===== src/rtl/regfile_write_arbiter.sv =====
// Shares the RF write port between WB (priority, zero latency) and a small MDU result FIFO.
// WB stalls only on a starvation grant; MDU is backpressured via mdu_ready_o when the FIFO is full.
module regfile_write_arbiter #(
  parameter int DATA_WIDTH     = 32,
  parameter int REG_ADDR_WIDTH = 5,
  parameter int MDU_FIFO_DEPTH = 2,
  parameter int STARVE_LIMIT   = 4
) (
  input  logic                                  clk_i,
  input  logic                                  rst_i,
  input  logic                                  wb_valid_i,
  input  logic [REG_ADDR_WIDTH-1:0]             wb_rd_addr_i,
  input  logic [DATA_WIDTH-1:0]                 wb_data_i,
  output logic                                  wb_stall_o,
  input  logic                                  mdu_valid_i,
  input  logic [REG_ADDR_WIDTH-1:0]             mdu_rd_addr_i,
  input  logic [DATA_WIDTH-1:0]                 mdu_data_i,
  output logic                                  mdu_ready_o,
  output logic                                  rf_we_o,
  output logic [REG_ADDR_WIDTH-1:0]             rf_waddr_o,
  output logic [DATA_WIDTH-1:0]                 rf_wdata_o,
  output logic [$clog2(MDU_FIFO_DEPTH+1)-1:0]   fifo_count_o
);

  localparam int CW = $clog2(MDU_FIFO_DEPTH + 1);
  localparam int SW = $clog2(STARVE_LIMIT + 1);
  localparam int PW = (MDU_FIFO_DEPTH > 1) ? $clog2(MDU_FIFO_DEPTH) : 1;

  logic [REG_ADDR_WIDTH-1:0] r_addr_mem [MDU_FIFO_DEPTH];
  logic [DATA_WIDTH-1:0]     r_data_mem [MDU_FIFO_DEPTH];
  logic [PW-1:0]             r_wptr;
  logic [PW-1:0]             r_rptr;
  logic [CW-1:0]             r_count;
  logic [SW-1:0]             r_starve_cnt;

  logic w_wb_req;
  logic w_fifo_req;
  logic w_grant_fifo;
  logic w_grant_wb;
  logic w_push;
  logic w_pop;

  // WB inputs are masked during reset so nothing reaches the RF while rst_i is high.
  assign w_wb_req     = wb_valid_i && (wb_rd_addr_i != '0) && !rst_i;
  assign w_fifo_req   = (r_count != '0);
  assign w_grant_fifo = w_fifo_req && (!w_wb_req || (r_starve_cnt == SW'(STARVE_LIMIT)));
  assign w_grant_wb   = w_wb_req && !w_grant_fifo;

  assign mdu_ready_o  = (r_count != CW'(MDU_FIFO_DEPTH));
  // rd = 0 results are handshaken but dropped, so they never occupy an entry.
  assign w_push       = mdu_valid_i && mdu_ready_o && (mdu_rd_addr_i != '0);
  assign w_pop        = w_grant_fifo;

  assign wb_stall_o   = w_wb_req && w_grant_fifo;
  assign fifo_count_o = r_count;

  always_comb begin
    rf_we_o    = 1'b0;
    rf_waddr_o = '0;
    rf_wdata_o = '0;
    if (w_grant_fifo) begin
      rf_we_o    = 1'b1;
      rf_waddr_o = r_addr_mem[r_rptr];
      rf_wdata_o = r_data_mem[r_rptr];
    end else if (w_grant_wb) begin
      rf_we_o    = 1'b1;
      rf_waddr_o = wb_rd_addr_i;
      rf_wdata_o = wb_data_i;
    end
  end

  always_ff @(posedge clk_i) begin
    if (w_push) begin
      r_addr_mem[r_wptr] <= mdu_rd_addr_i;
      r_data_mem[r_wptr] <= mdu_data_i;
    end
  end

  always_ff @(posedge clk_i or posedge rst_i) begin
    if (rst_i) begin
      r_wptr  <= '0;
      r_rptr  <= '0;
      r_count <= '0;
    end else begin
      if (w_push) begin
        r_wptr <= (r_wptr == PW'(MDU_FIFO_DEPTH - 1)) ? '0 : r_wptr + PW'(1);
      end
      if (w_pop) begin
        r_rptr <= (r_rptr == PW'(MDU_FIFO_DEPTH - 1)) ? '0 : r_rptr + PW'(1);
      end
      if (w_push && !w_pop) begin
        r_count <= r_count + CW'(1);
      end else if (w_pop && !w_push) begin
        r_count <= r_count - CW'(1);
      end
    end
  end

  always_ff @(posedge clk_i or posedge rst_i) begin
    if (rst_i) begin
      r_starve_cnt <= '0;
    end else if (w_grant_fifo || !w_fifo_req) begin
      r_starve_cnt <= '0;
    end else if (w_grant_wb && (r_starve_cnt != SW'(STARVE_LIMIT))) begin
      r_starve_cnt <= r_starve_cnt + SW'(1);
    end
  end

endmodule


===== config.mk =====
export PLATFORM = asap7
export DESIGN_NAME = regfile_write_arbiter
export DESIGN_NICKNAME = d
export VERILOG_FILES = /design/src/rtl/regfile_write_arbiter.sv
export SDC_FILE = /design/constraint.sdc
export NUM_CORES = 1
export LEC_CHECK = 0
export ABC_AREA = 1
export BUFFER_PORTS_ARGS = -buffer_cell BUFx2_ASAP7_75t_R
export CELL_PAD_IN_SITES_DETAIL_PLACEMENT = 1
export CELL_PAD_IN_SITES_GLOBAL_PLACEMENT = 2
export CORE_AREA = 1 1 14.2 14.4
export CORNER = TC
export CTS_CLUSTER_SIZE = 40
export DETAILED_ROUTE_END_ITERATION = 8
export DIE_AREA = 0 0 15.2 15.4
export PLACE_DENSITY = 0.94
export REMOVE_ABC_BUFFERS = 1
export SYNTH_ARGS = -nofsm -noshare
export SYNTH_HDL_FRONTEND = slang
export SYNTH_SLANG_ARGS = --single-unit

===== constraint.sdc =====
# times in ps, capacitances in fF
create_clock -name clk_i -period 365 [get_ports clk_i]
set_input_delay 18.25 -clock clk_i [delete_from_list [all_inputs] [get_ports clk_i]]
set_output_delay 18.25 -clock clk_i [all_outputs]
set_load 3 [all_outputs]

Word-level counts from Yosys, hierarchy flattened
Memory sizes are Yosys's and may differ from the RTL's.
Cells that the tools add are included.
Word-level totals
  flip-flop bits (word level): 7
  bits in writable memories: 74
  output and inout port bits: 42
  memories: 2
Operators by class
  add/sub/neg operators: 5
  reductions and logical operators: 22
  equality and inequality tests: 3
  multiplexer cells: 14
Memories
  r_data_mem: words 2, width 32, rd ports 1, clocked after Yosys merged registers in 0, wr ports 1, line 30  | logic [DATA_WIDTH-1:0] r_data_mem [MDU_FIFO_DEPTH];
  r_addr_mem: words 2, width 5, rd ports 1, clocked after Yosys merged registers in 0, wr ports 1, line 29  | logic [REG_ADDR_WIDTH-1:0] r_addr_mem [MDU_FIFO_DEPTH];
Operator list (count)
  2-to-1 mux 32 bit: 2
  logical AND 1 bit: 10
  2-to-1 mux 5 bit: 2
  nonzero test 5 bit: 2
  2-to-1 mux 1 bit: 6
  2-to-1 mux 3 bit: 2
  nonzero test 2 bit: 3
  zero test 1 bit: 5
  2-to-1 mux 2 bit: 2
  adder 3 x 1 -> 3 bit, second input constant: 1
  equality test 3 bit, second input constant: 1
  inequality test 3 bit, second input constant: 1
  adder 1 bit, second input constant: 2
  adder 2 x 1 -> 2 bit, second input constant: 1
  logical OR 1 bit: 2
  inequality test 2 bit, second input constant: 1
  subtractor 2 x 1 -> 2 bit, second input constant: 1

Logic depth before layout (Yosys ltp)
Gate-level depths: netlist of the first run.
  depth after elaboration: 11
  gate-level depth with buffers: 9
  mapped depth without buffers: 8

Least setup slack after synthesis of the first run
Ideal clock, no wire load.
  path type: flip-flop to flip-flop
  from: reg r_count[1], in the netlist fifo_count_o[1]
  to: mem r_addr_mem[1][2]
  clock period less this slack: 271.9 ps
  path buffers: 2
  stages on the path, launching flop included: 10
  setup slack: 93.1 ps
  data arrival time: 253.6 ps
  setup time: 18.3 ps
  cell sequence: DFFASRHQNx1 > INVx3 > NAND2x2 > AND2x2 > OA21x2 > NAND2x2 > BUFx6f > BUFx12f > NAND2x1 > OA21x2
Between the ends
  longest elaborated chain between the ends: 5
Ends and longest elaborated chain
  start, declared: line 33  | logic [CW-1:0] r_count;
  start signal, assigned: line 92  | r_count <= r_count + CW'(1);
  start signal, assigned: line 94  | r_count <= r_count - CW'(1);
  inequality test 2 bit: line 49  | assign mdu_ready_o = (r_count != CW'(MDU_FIFO_DEPTH));
  via mdu_ready_o: line 18  | output logic mdu_ready_o,
  logical AND 1 bit (2 in a row): line 51  | assign w_push = mdu_valid_i && mdu_ready_o && (mdu_rd_addr_i != '0);
  2-to-1 mux 1 bit: line 73  | if (w_push) begin
  2-to-1 mux 1 bit (implied by the code): line 74  | r_addr_mem[r_wptr] <= mdu_rd_addr_i;
  end, declared: line 29
The timed path passes the listed nets, and every way through them passes these cells.

Worst setup path after layout of the first run
  from: reg r_starve_cnt[0]
  to: out rf_wdata_o[12]
Between the ends
  longest elaborated chain between the ends: 7
Ends and longest elaborated chain
  start, declared: line 34  | logic [SW-1:0] r_starve_cnt;
  start signal, assigned: line 105  | r_starve_cnt <= r_starve_cnt + SW'(1);
  equality test 3 bit *: line 46  | assign w_grant_fifo = w_fifo_req && (!w_wb_req || (r_starve_cnt == SW'(STARVE_LIMIT)));
  logical OR 1 bit *: line 46
  logical AND 1 bit *: line 46
  zero test 1 bit: line 47  | assign w_grant_wb = w_wb_req && !w_grant_fifo;
  logical AND 1 bit: line 47
  2-to-1 mux 32 bit: line 65  | end else if (w_grant_wb) begin
  2-to-1 mux 32 bit *: line 61  | if (w_grant_fifo) begin
  end, declared: line 21  | output logic [DATA_WIDTH-1:0] rf_wdata_o,
Mark *: on every way between the ends. The rest lies on a longest branch, timed or not.

==> summary.txt, run 1 <==
Outcome
  • Status: complete, no violations

Critical path
  • Reg2reg end: r_addr_mem[1][3]
  • CP startpoint kind: register
  • Critical-path maximum fanout: 27
  • CP Capture Type: output pin
  • Reg2reg path depth: 8
  • R2r startpoint: fifo_count_o[1]
  • Critical Path RT: 347 ps
  • Worst EP arrival: 329 ps
  • Worst reg2reg setup slack: 37 ps
  • WS Path Type: reg -> out

Clock tree
  • Worst-Skew Late Latency: 64 ps
  • Clk sinks: 81
  • Clk buf depth: 2
  • CTS tree: done
  • CTS clock-pin slew for the worst setup and hold paths: 25 ps
  • TritonCTS buffer count: 9
  • CTS Root Cell: BUFx4
  • # H-tree levels: 3

Logic synthesis
  • Largest cells by area after synthesis: DFFHQNx1 36%, AO21x1 11%, AO22x2 7.4%, NOR2x1 6.9%, OA21x2 6.5%
  • Cells after Synth: 463
  • Synth area leader: DFFHQNx1
  • Synthesized cell area: 59.4 µm²
  • Unique masters post-synth: 27
  • Adder-Cell Fraction of Synth Area: 0%
  • Largest family of logic cells by synthesized area: compound AO/OA/AOI/OAI gates
  • Ys Warns: 1
  • Post-synth top area share: 36.3%
  • Sequential fraction of the synthesis area: 40.8%
  • Seq cells post-synth: 81
  • Simple-Gate Fraction of Synth Area: 20.3%
  • Xor-xnor portion of the synthesized cell area: 1.64%
  • Post-synthesis average cell area: 0.128 µm²
  • Post-synthesis compound-gate area fraction: 27.5%

Cells and area
  • Layout Nets: 733
  • Most frequent cells in the layout: 198 x BUFx2, 74 x DFFHQNx1, 73 x AO21x1
  • # diodes: 0
  • Layout cell share with drive strength beyond 1: 46.4%
  • Commonest non-fill, non-tap cell in the layout: BUFx2
  • Area delta synth->final: 29.5%

GRT
  • Global Route Usage Sum: 7.87%
  • Vias in the first global route: 4952
  • First-pass GRT wire length: 2360 µm
  • Grt total ovfl: 0
  • Pin count of the biggest net entering global routing: 54

Min path
  • Hold wc startpoint: mdu_data_i[3]
  • Hold path depth: 4
  • Hold-critical path endpoint: r_data_mem[0][3]
  • Worst hold path class: in -> reg

STA
  • Worst Skew: 5.10 ps
  • Worst Max-Slew Pin Slew: 143 ps
  • Final setup violation count: 0
  • Final hold violation count: 0
  • Setup TNS: 0 ps
  • Unrepaired setup endpoints after global routing: false
  • Final Max Tran Viols: 0
  • Max-slew headroom: 55.3%
  • Final Cycle Share: 95.3%
  • Min Clock Period, post-route: 348 ps
  • Fmax: 2880 MHz

Pwr
  • Max VDD drop: 4.83 mV
  • Lkg Pwr: 61.4 nW
  • Power Dens Cells: 21800 nW/µm²
  • Overall power: 0.00167 W

Floorplanning
  • Initial Util: 34.2%
  • Die X-Extent: 15.2 µm
  • DIE AREA: 234 µm²
  • Core Area: 174 µm²
  • Height of the die: 15.4 µm
  • Site Rows: 49
  • # IOs: 120

Run
  • Max-Cap Viols: 0

Detailed routing
  • Vias per cell: 6.24
  • ANT nets after route: 0
  • Starting DRT DRC Count: 79
  • Vias: 4726
  • Number of remaining DRC errors: 0
  • Drt pass-1 iters: 4
  • DRT Wirelength: 1480 µm
  • DR WL/cell: 1.96 µm

Place
  • RePlAce Congestion: 0.555
  • Hpwl dp: 1010 µm
  • Buffers on Ports: 119
-- area by class of cell --
class,count,area [µm²]
Fill cell,1164,96.6
Multi-Input combinational cell,297,29.4
Sequential cell,81,24.2
Timing Repair Buffer,210,15.9
Tap cell,98,2.86
Inverter,49,2.17
Clock buffer,15,2.11
Tie cell,7,0.306
-- kinds of logic (layout without fill, tap and decap cells) --
kind of cell,Yosys count,after routing
other,1,7
and+or+nand+nor,136,136
buffers and inverters,84,274
AOI/OAI and AO/OA,155,155
DFF,81,81
xor gates and xnor gates,6,6
-- report_power, final --
group          internal, W  switching [W]
clock network     0.000111      0.0000859
registers         0.000488      0.0000737
logic             0.000452       0.000463
total              0.00105       0.000622
-- worst max path at each step --
stage / startpoint / to / slack (ps) / cells past startpoint
after floorplan: r_rptr / rf_wdata_o[0] / -63 / 3
after global placement: fifo_count_o[1] / r_data_mem[1][2] / 58 / 8
after detailed placement: fifo_count_o[1] / r_data_mem[1][7] / 50 / 8
after CTS: r_starve_cnt[0] / rf_wdata_o[6] / 8 / 8
after global routing: r_starve_cnt[1] / rf_wdata_o[7] / 2 / 7
final: r_starve_cnt[0] / rf_wdata_o[12] / 17 / 7
-- flip-flops by register name, summed over array words and instances (netlist names) --
signal and flops:
r_addr_mem 10, r_starve_cnt 3, r_rptr 1, r_wptr 1
fifo_count_o 2, r_data_mem 64
-- worst max-delay path, cell delays in order, from the launching register on --
cell	delay, ps
DFFASRHQNx1	71
NAND2x1	24
NOR2x1	21
INVx1	19
AOI21x1	19
BUFx3	41
AO22x2	37
BUFx2	23
-- synth_stat cells --
cell         number
DFFHQNx1         74
AO21x1           73
INVx1            48
NOR2x1           47
NAND2x1          43
AND3x1           38
OA21x2           38
AO22x2           30
BUFx2            21
AO22x1            7
DFFASRHQNx1       7
BUFx3             6
AND2x2            4
AOI21x1           4
BUFx6f            4
BUFx12f           3
XOR2x2            3
NAND2x2           2
OAI21x1           2
XNOR2x2           2
AO21x2            1
BUFx4f            1
INVx3             1
NOR3x1            1
OR3x1             1
TIEHIx1           1
XOR2x1            1
-- layer usage --
layer / up-vias / GRT usage [%] / routed length (µm)
M6: 0 / 0 / 0
M2: 2507 / 17.1 / 588
M3: 229 / 15.5 / 710
M4: 77 / 2.51 / 106
M7: - / 0 / 0
M1: 1913 / - / -
M5: 0 / 3.43 / 79
-- through the flow --
step           std cells  util [%]  hold slack [ps]  worst slack, ps  area [µm²]
3_5_place_dp         663      39.7             36.0             50.4        68.9
6_report             757      44.3             4.84             17.3        77.0
2_1_floorplan        434         -             13.5            -63.1        56.1
3_3_place_gp         663      39.7             36.2             58.2        68.9
5_1_grt              757      44.3            0.396             2.08        77.0
4_1_cts              755      44.2             2.16             7.61        76.7
-- what timing repair did --
action	in CTS	in global routing
hold endpoints to repair	81	0
endpoints found under the setup margin	0	37
resized for setup	0	6
hold buffers	77	0
setup buffers	0	2
Power figures use the tool's default switching activity.
==> inputs of run 2 (changes only) <==
Clock period 365 ps to 410 ps, I/O delays scaled along.
==> run 2 against run 1 <==
Against the previous run: total power down 14%; clock power down 31%; clock-buffer cell count down 1; wire length down 1.5%; via count up 0.53%; flip-flop and latch count unchanged; sequential share of layout area up 0.51 points; critical path type unchanged; critical endpoint is now rf_wdata_o[0]; highest routed layer unchanged.
==> summary.txt, run 2 (synthesis gave the netlist of run 1 again) <==
Floorplanning
  • Initial Util: 34.2%
  • Site Rows: 49
  • Die X-Extent: 15.2 µm
  • Height of the die: 15.4 µm
  • Core Area: 174 µm²
  • # IOs: 120
  • DIE AREA: 234 µm²

Critical path
  • CP most frequent cell: NOR2x1
  • Reg2reg path depth: 8
  • Buf/Inv on CP: 3
  • Worst reg2reg setup slack: 86 ps
  • Critical Path RT: 390 ps
  • CP startpoint kind: register
  • CP max-delay cell: DFFASRHQNx1
  • R2r startpoint: fifo_count_o[1]
  • Critical-path maximum fanout: 37
  • Slowest stage delay, CP: 74 ps
  • Reg2reg end: r_data_mem[1][1]
  • Worst EP arrival: 353 ps
  • WS Path Type: reg -> out
  • Top cell family by delay on the critical path: buffers and inverters
  • CP cell instances: NAND2x1, NOR2x1, INVx1, AOI21x1, NOR2x1, BUFx3, AO22x1, BUFx2
  • CP Capture Type: output pin

Cells and area
  • Post-layout util: 43.6%
  • Fillers: 1185
  • Final cell count without fillers: 753
  • Max FFs per register: 64
  • Biggest regs: r_data_mem: 64 flops, r_addr_mem: 10 flops, r_starve_cnt: 3 flops
  • Most frequent cells in the layout: 200 x BUFx2, 74 x DFFHQNx1, 73 x AO21x1
  • Finished Cell Area: 75.7 µm²
  • # diodes: 0
  • Layout Nets: 730
  • Top reg by flops: r_data_mem
  • Commonest non-fill, non-tap cell in the layout: BUFx2
  • Layout cell share with drive strength beyond 1: 46.1%
  • Area delta synth->final: 27.5%

STA
  • Fmax: 2680 MHz
  • Max-slew headroom: 50.9%
  • Unrepaired setup endpoints after global routing: false
  • Worst Max-Slew Pin Slew: 157 ps
  • Final hold violation count: 0
  • Worst Skew: 3.69 ps
  • Final Max Tran Viols: 0
  • Min Clock Period, post-route: 374 ps
  • Setup TNS: 0 ps
  • Final setup violation count: 0
  • Final Cycle Share: 91.1%

Place
  • Buffers on Ports: 119
  • Cells after DPL: 661
  • RePlAce Congestion: 0.537
  • Hpwl dp: 977 µm
  • Placed cell area: 68.6 µm²

Min path
  • Worst hold path class: in -> reg
  • Hold wc startpoint: mdu_data_i[29]
  • Hold-critical path endpoint: r_data_mem[0][29]
  • Hold path depth: 4

GRT
  • Grt total ovfl: 0
  • M2 GRT Util: 16.8%
  • Pin count of the biggest net entering global routing: 63
  • Global Route Usage Sum: 7.76%
  • First-pass GRT wire length: 2340 µm
  • Top Usage Layer GRT: M2
  • Vias in the first global route: 4935
  • M3 Resource Use GR: 15.6%
  • Routing usage on M4: 2.51%

Pwr
  • Clock network power share: 9.4%
  • Sw Pwr: 0.000550 W
  • Internal Power: 0.000892 W
  • Max VDD drop: 4.26 mV
  • Gate power share: 55.8%
  • Share of power burned in registers: 34.8%
  • Power Dens Cells: 19000 nW/µm²
  • Lkg Pwr: 59.1 nW
  • Switching share of power: 38.1%

Detailed routing
  • Starting DRT DRC Count: 107
  • Number of remaining DRC errors: 0
  • DRT M2 WL: 586 µm
  • Drt pass-1 iters: 4
  • Vias per cell: 6.31
  • M4 wire length: 107 µm
  • M3 routed WL: 694 µm
  • ANT nets after route: 0
  • Vias: 4751
  • DR WL/cell: 1.94 µm
  • DRT Wirelength: 1460 µm

Clock tree
  • CTS tree: done
  • TritonCTS buffer count: 9
  • Worst-Skew Late Latency: 63 ps
  • # H-tree levels: 3
  • CTS Root Cell: BUFx4
  • Post-CTS Resized: 0
  • Clk sinks: 81
  • CTS clock-pin slew for the worst setup and hold paths: 24 ps
  • Clk buf depth: 2

Run
  • Max-Cap Viols: 0

Outcome
  • Status: complete, no violations
==> run 2: cell count changes in the layout (fill, tap and decap cells not counted) <==
cell    change
BUFx24      -1
BUFx10      -2
BUFx4f      +1
BUFx3       +1
BUFx6f      -5
BUFx2       +2
==> run 2: layout make-up <==
cell class	count	area [µm²]	share of cell area (%)
Multi-Input combinational cell	297	29.4	38.8
Sequential cell	81	24.2	32.0
Timing Repair Buffer	207	15.3	20.2
Tap cell	98	2.86	3.77
Inverter	49	2.17	2.87
Clock buffer	14	1.46	1.92
Tie cell	7	0.306	0.404
==> run 2: power groups by stage <==
stage,registers (W),logic [W],clock network (W)
after global routing,0.000508,0.000848,0.000146
final,0.000501,0.000805,0.000136
after CTS,0.000502,0.000811,0.000138
after detailed placement,0.000513,0.000795,0
after global placement,0.000510,0.000781,0
after floorplan,0.000551,0.000587,0
==> run 2: how the worst max path moves through the flow <==
| stage | start | to | cells past startpoint |
|---|---|---|---|
| finish | r_starve_cnt[0] | rf_wdata_o[0] | 8 |
| global route | r_starve_cnt[0] | rf_wdata_o[0] | 8 |
| CTS | r_starve_cnt[0] | rf_wdata_o[0] | 8 |
| detailed placement | fifo_count_o[1] | r_data_mem[1][5] | 8 |
| global placement | fifo_count_o[1] | r_data_mem[1][12] | 8 |
| floorplan | r_rptr | rf_wdata_o[0] | 3 |
==> run 2: per-stage QoR <==
step                power (W)  hold slack, ps  setup WS, ps
floorplan             0.00114            15.8         -20.4
global placement      0.00129            37.1           106
detailed placement    0.00131            37.9          96.4
CTS                   0.00145            5.36          36.3
global route          0.00150            3.02          19.9
finish                0.00144            7.76          36.4
==> run 2: timing repair <==
action	4_1_cts	5_1_grt
hold endpoints to repair	80	0
setup buffers	0	0
endpoints found under the setup margin	0	0
hold buffers	78	0
==> run 2: metal layers <==
layer | share of wire [%] | up-vias
M1 | - | 1907
M6 | 0 | 0
M3 | 47 | 221
M4 | 7.3 | 75
M5 | 5.0 | 0
M2 | 40 | 2548
M7 | 0 | -
==> run 2: worst reg2reg max path, stage by stage (launching register included) <==
cell and delay (ps):
DFFASRHQNx1 74, INVx3 17, NAND2x2 14, AND2x2 23, OA21x2 37, NAND2x2 14
BUFx3 50, NAND2x1 58, OA21x2 26
==> inputs of run 3 (changes only) <==
Settings changed: ABC_AREA 1 to 0.
==> run 3 against run 2 <==
Against the previous run: worst setup slack got worse by 16 ps; maximum frequency decreased by 4.0%; global-route usage increased by 0.46 points.
==> summary.txt, run 3 <==
Outcome
  • Status: complete, no violations

Clock tree
  • Post-CTS Resized: 0
  • CTS Root Cell: BUFx4
  • CTS clock-pin slew for the worst setup and hold paths: 25 ps
  • Clk buf depth: 2
  • Worst-Skew Late Latency: 63 ps
  • Postcts setup bufs: 0
  • TritonCTS buffer count: 9
  • # hold bufs at CTS: 78
  • # H-tree levels: 3
  • CTS tree: done
  • Clk sinks: 81

GRT
  • Grt total ovfl: 0
  • Pin count of the biggest net entering global routing: 43
  • First-pass GRT wire length: 2480 µm
  • Vias in the first global route: 5084
  • Global Route Usage Sum: 8.22%

Logic synthesis
  • Cells after Synth: 457
  • Most instantiated cells after synthesis: 78 x NAND2x1, 74 x DFFHQNx1, 47 x AO21x1, 46 x INVx1, 42 x AND3x1
  • Post-synth top area share: 36.4%
  • Top-count cell post-synth: NAND2x1
  • Synth area leader: DFFHQNx1
  • Sequential fraction of the synthesis area: 40.9%
  • Primary FF master, synth: DFFHQNx1
  • Ys Warns: 1
  • Post-synthesis average cell area: 0.130 µm²
  • Synthesized cell area: 59.3 µm²
  • Seq cells post-synth: 81
  • FFs w/ async S/R, synth: 8.64%
  • Unique masters post-synth: 30
  • Largest cells by area after synthesis: DFFHQNx1 36%, NAND2x1 12%, AO32x1 7.3%, AOI21x1 7.3%, AO21x1 6.9%

Critical path
  • R2r startpoint: fifo_count_o[0]
  • Buf/Inv on CP: 2
  • CP Capture Type: output pin
  • CP max-delay cell: DFFASRHQNx1
  • Slowest stage delay, CP: 83 ps
  • Worst EP arrival: 369 ps
  • Critical-path maximum fanout: 37
  • CP cell instances: NAND2x1, INVx1, OA21x2, AO32x1, BUFx2
  • CP startpoint kind: register
  • Crit path from: fifo_count_o[1]
  • Critical Path RT: 390 ps
  • WS Path Type: reg -> out
  • Top cell family by delay on the critical path: compound AO/OA/AOI/OAI gates

Floorplanning
  • Initial Util: 34.2%
  • Die X-Extent: 15.2 µm
  • Core Area: 174 µm²
  • Site Rows: 49
  • DIE AREA: 234 µm²
  • # IOs: 120
  • Height of the die: 15.4 µm

Cells and area
  • Max FFs per register: 64
  • Final cell count without fillers: 742
  • Commonest non-fill, non-tap cell in the layout: BUFx2
  • Area delta synth->final: 26.7%
  • Biggest regs: r_data_mem: 64 flops, r_addr_mem: 10 flops, r_starve_cnt: 3 flops
  • Top reg by flops: r_data_mem
  • Finished Cell Area: 75.1 µm²
  • Layout Nets: 717
  • Layout cell share with drive strength beyond 1: 40.8%
  • Most frequent cells in the layout: 200 x BUFx2, 78 x NAND2x1, 74 x DFFHQNx1
  • # diodes: 0

Run
  • Max-Cap Viols: 0

Pwr
  • Overall power: 0.00141 W
  • Lkg Pwr: 57.1 nW
  • Max VDD drop: 5.36 mV
  • Power Dens Cells: 18700 nW/µm²

Place
  • Placed cell area: 67.7 µm²
  • Buffers on Ports: 119
  • Hpwl dp: 995 µm
  • RePlAce Congestion: 0.554
  • Cells after DPL: 648

STA
  • Max-slew headroom: 44.1%
  • Final setup violation count: 0
  • Fmax: 2570 MHz
  • Final Cycle Share: 95.0%
  • Setup TNS: 0 ps
  • Unrepaired setup endpoints after global routing: false
  • Min Clock Period, post-route: 389 ps
  • Final hold violation count: 0
  • Worst Max-Slew Pin Slew: 179 ps
  • Worst Skew: 3.40 ps
  • Final Max Tran Viols: 0

Detailed routing
  • Vias per cell: 6.76
  • Number of remaining DRC errors: 0
  • ANT nets after route: 0
  • Vias: 5016
  • M3 routed WL: 740 µm
  • M4 wire length: 152 µm
  • Starting DRT DRC Count: 104
  • DRT Wirelength: 1550 µm
  • DRT M2 WL: 581 µm
  • Drt pass-1 iters: 4
  • DR WL/cell: 2.09 µm

Min path
  • Hold wc startpoint: mdu_data_i[3]
  • Worst hold path class: in -> reg
## run 3: cell types whose count changed in the layout (fill, tap and decap cells not counted), moves of 4 or more
cell,previous run,this run
AND3x1,38,42
AO21x1,73,47
AO21x2,1,29
AO22x1,7,0
AO22x2,30,0
AO32x1,0,37
AOI21x1,4,37
BUFx3,9,5
INVx1,48,44
NAND2x1,43,78
NOR2x1,47,0
OA21x2,38,2
## run 3: final cells by class
cell class | count | area, µm²
Multi-Input combinational cell | 291 | 29.0
Tap cell | 98 | 2.86
Fill cell | 1164 | 98.5
Clock inverter | 1 | 0.0729
Timing Repair Buffer | 203 | 14.9
Tie cell | 7 | 0.306
Inverter | 46 | 2.04
Sequential cell | 81 | 24.2
Clock buffer | 15 | 1.66
## run 3: worst min-delay path: cells and delay by family
family | cells | cell delay, ps
compound gates | 1 | 17
buf+inv | 2 | 33
simple gates | 1 | 15
## run 3: power by group
| group | switching [W] | internal [W] |
|---|---|---|
| Clock | 0.0000788 | 0.0000723 |
| Sequential | 0.0000946 | 0.000439 |
| Combinational | 0.000397 | 0.000323 |
| Total | 0.000571 | 0.000835 |
## run 3: path summary, 6_finish.rpt
kind | to | slack [ps] | depth (start not counted)
setup / recovery | rf_wdata_o[23] | 21 | 5
hold / removal | r_data_mem[1][3] | 6 | 4
setup reg to reg | r_data_mem[1][29] | 90 | 5
hold reg to reg | r_data_mem[0][26] | 68 | 2
max in group asynchronous | r_starve_cnt[2] | 340 | 6
min in group asynchronous | fifo_count_o[0] | 12 | 5
## run 3: layer usage
layer | track usage [%] | vias up
M3 | 16.4 | 291
M4 | 2.71 | 76
M6 | 0 | 0
M5 | 3.33 | 2
M2 | 17.7 | 2711
M7 | 0 | -
M1 | - | 1936
## run 3: cells by family (layout without fill, tap and decap cells)
group,after synthesis,after routing,share of synthesized area (%)
buffers and inverters,84,265,10.1
DFF,81,81,40.9
xor gates and xnor gates,4,4,1.11
AOI/OAI and AO/OA,156,156,28.0
other,1,7,0.0738
and+or+nand+nor,131,131,19.8
## run 3: stage by stage
step | hold WS, ps | setup WS (ps) | utilization, %
final | 5.71 | 20.7 | 43.3
after global routing | 0.803 | 6.17 | 43.3
after CTS | 2.86 | 22.4 | 43.3
after detailed placement | 40.0 | 94.6 | 39.0
after global placement | 39.2 | 97.4 | 39.0
after floorplan | 17.3 | -214 | -
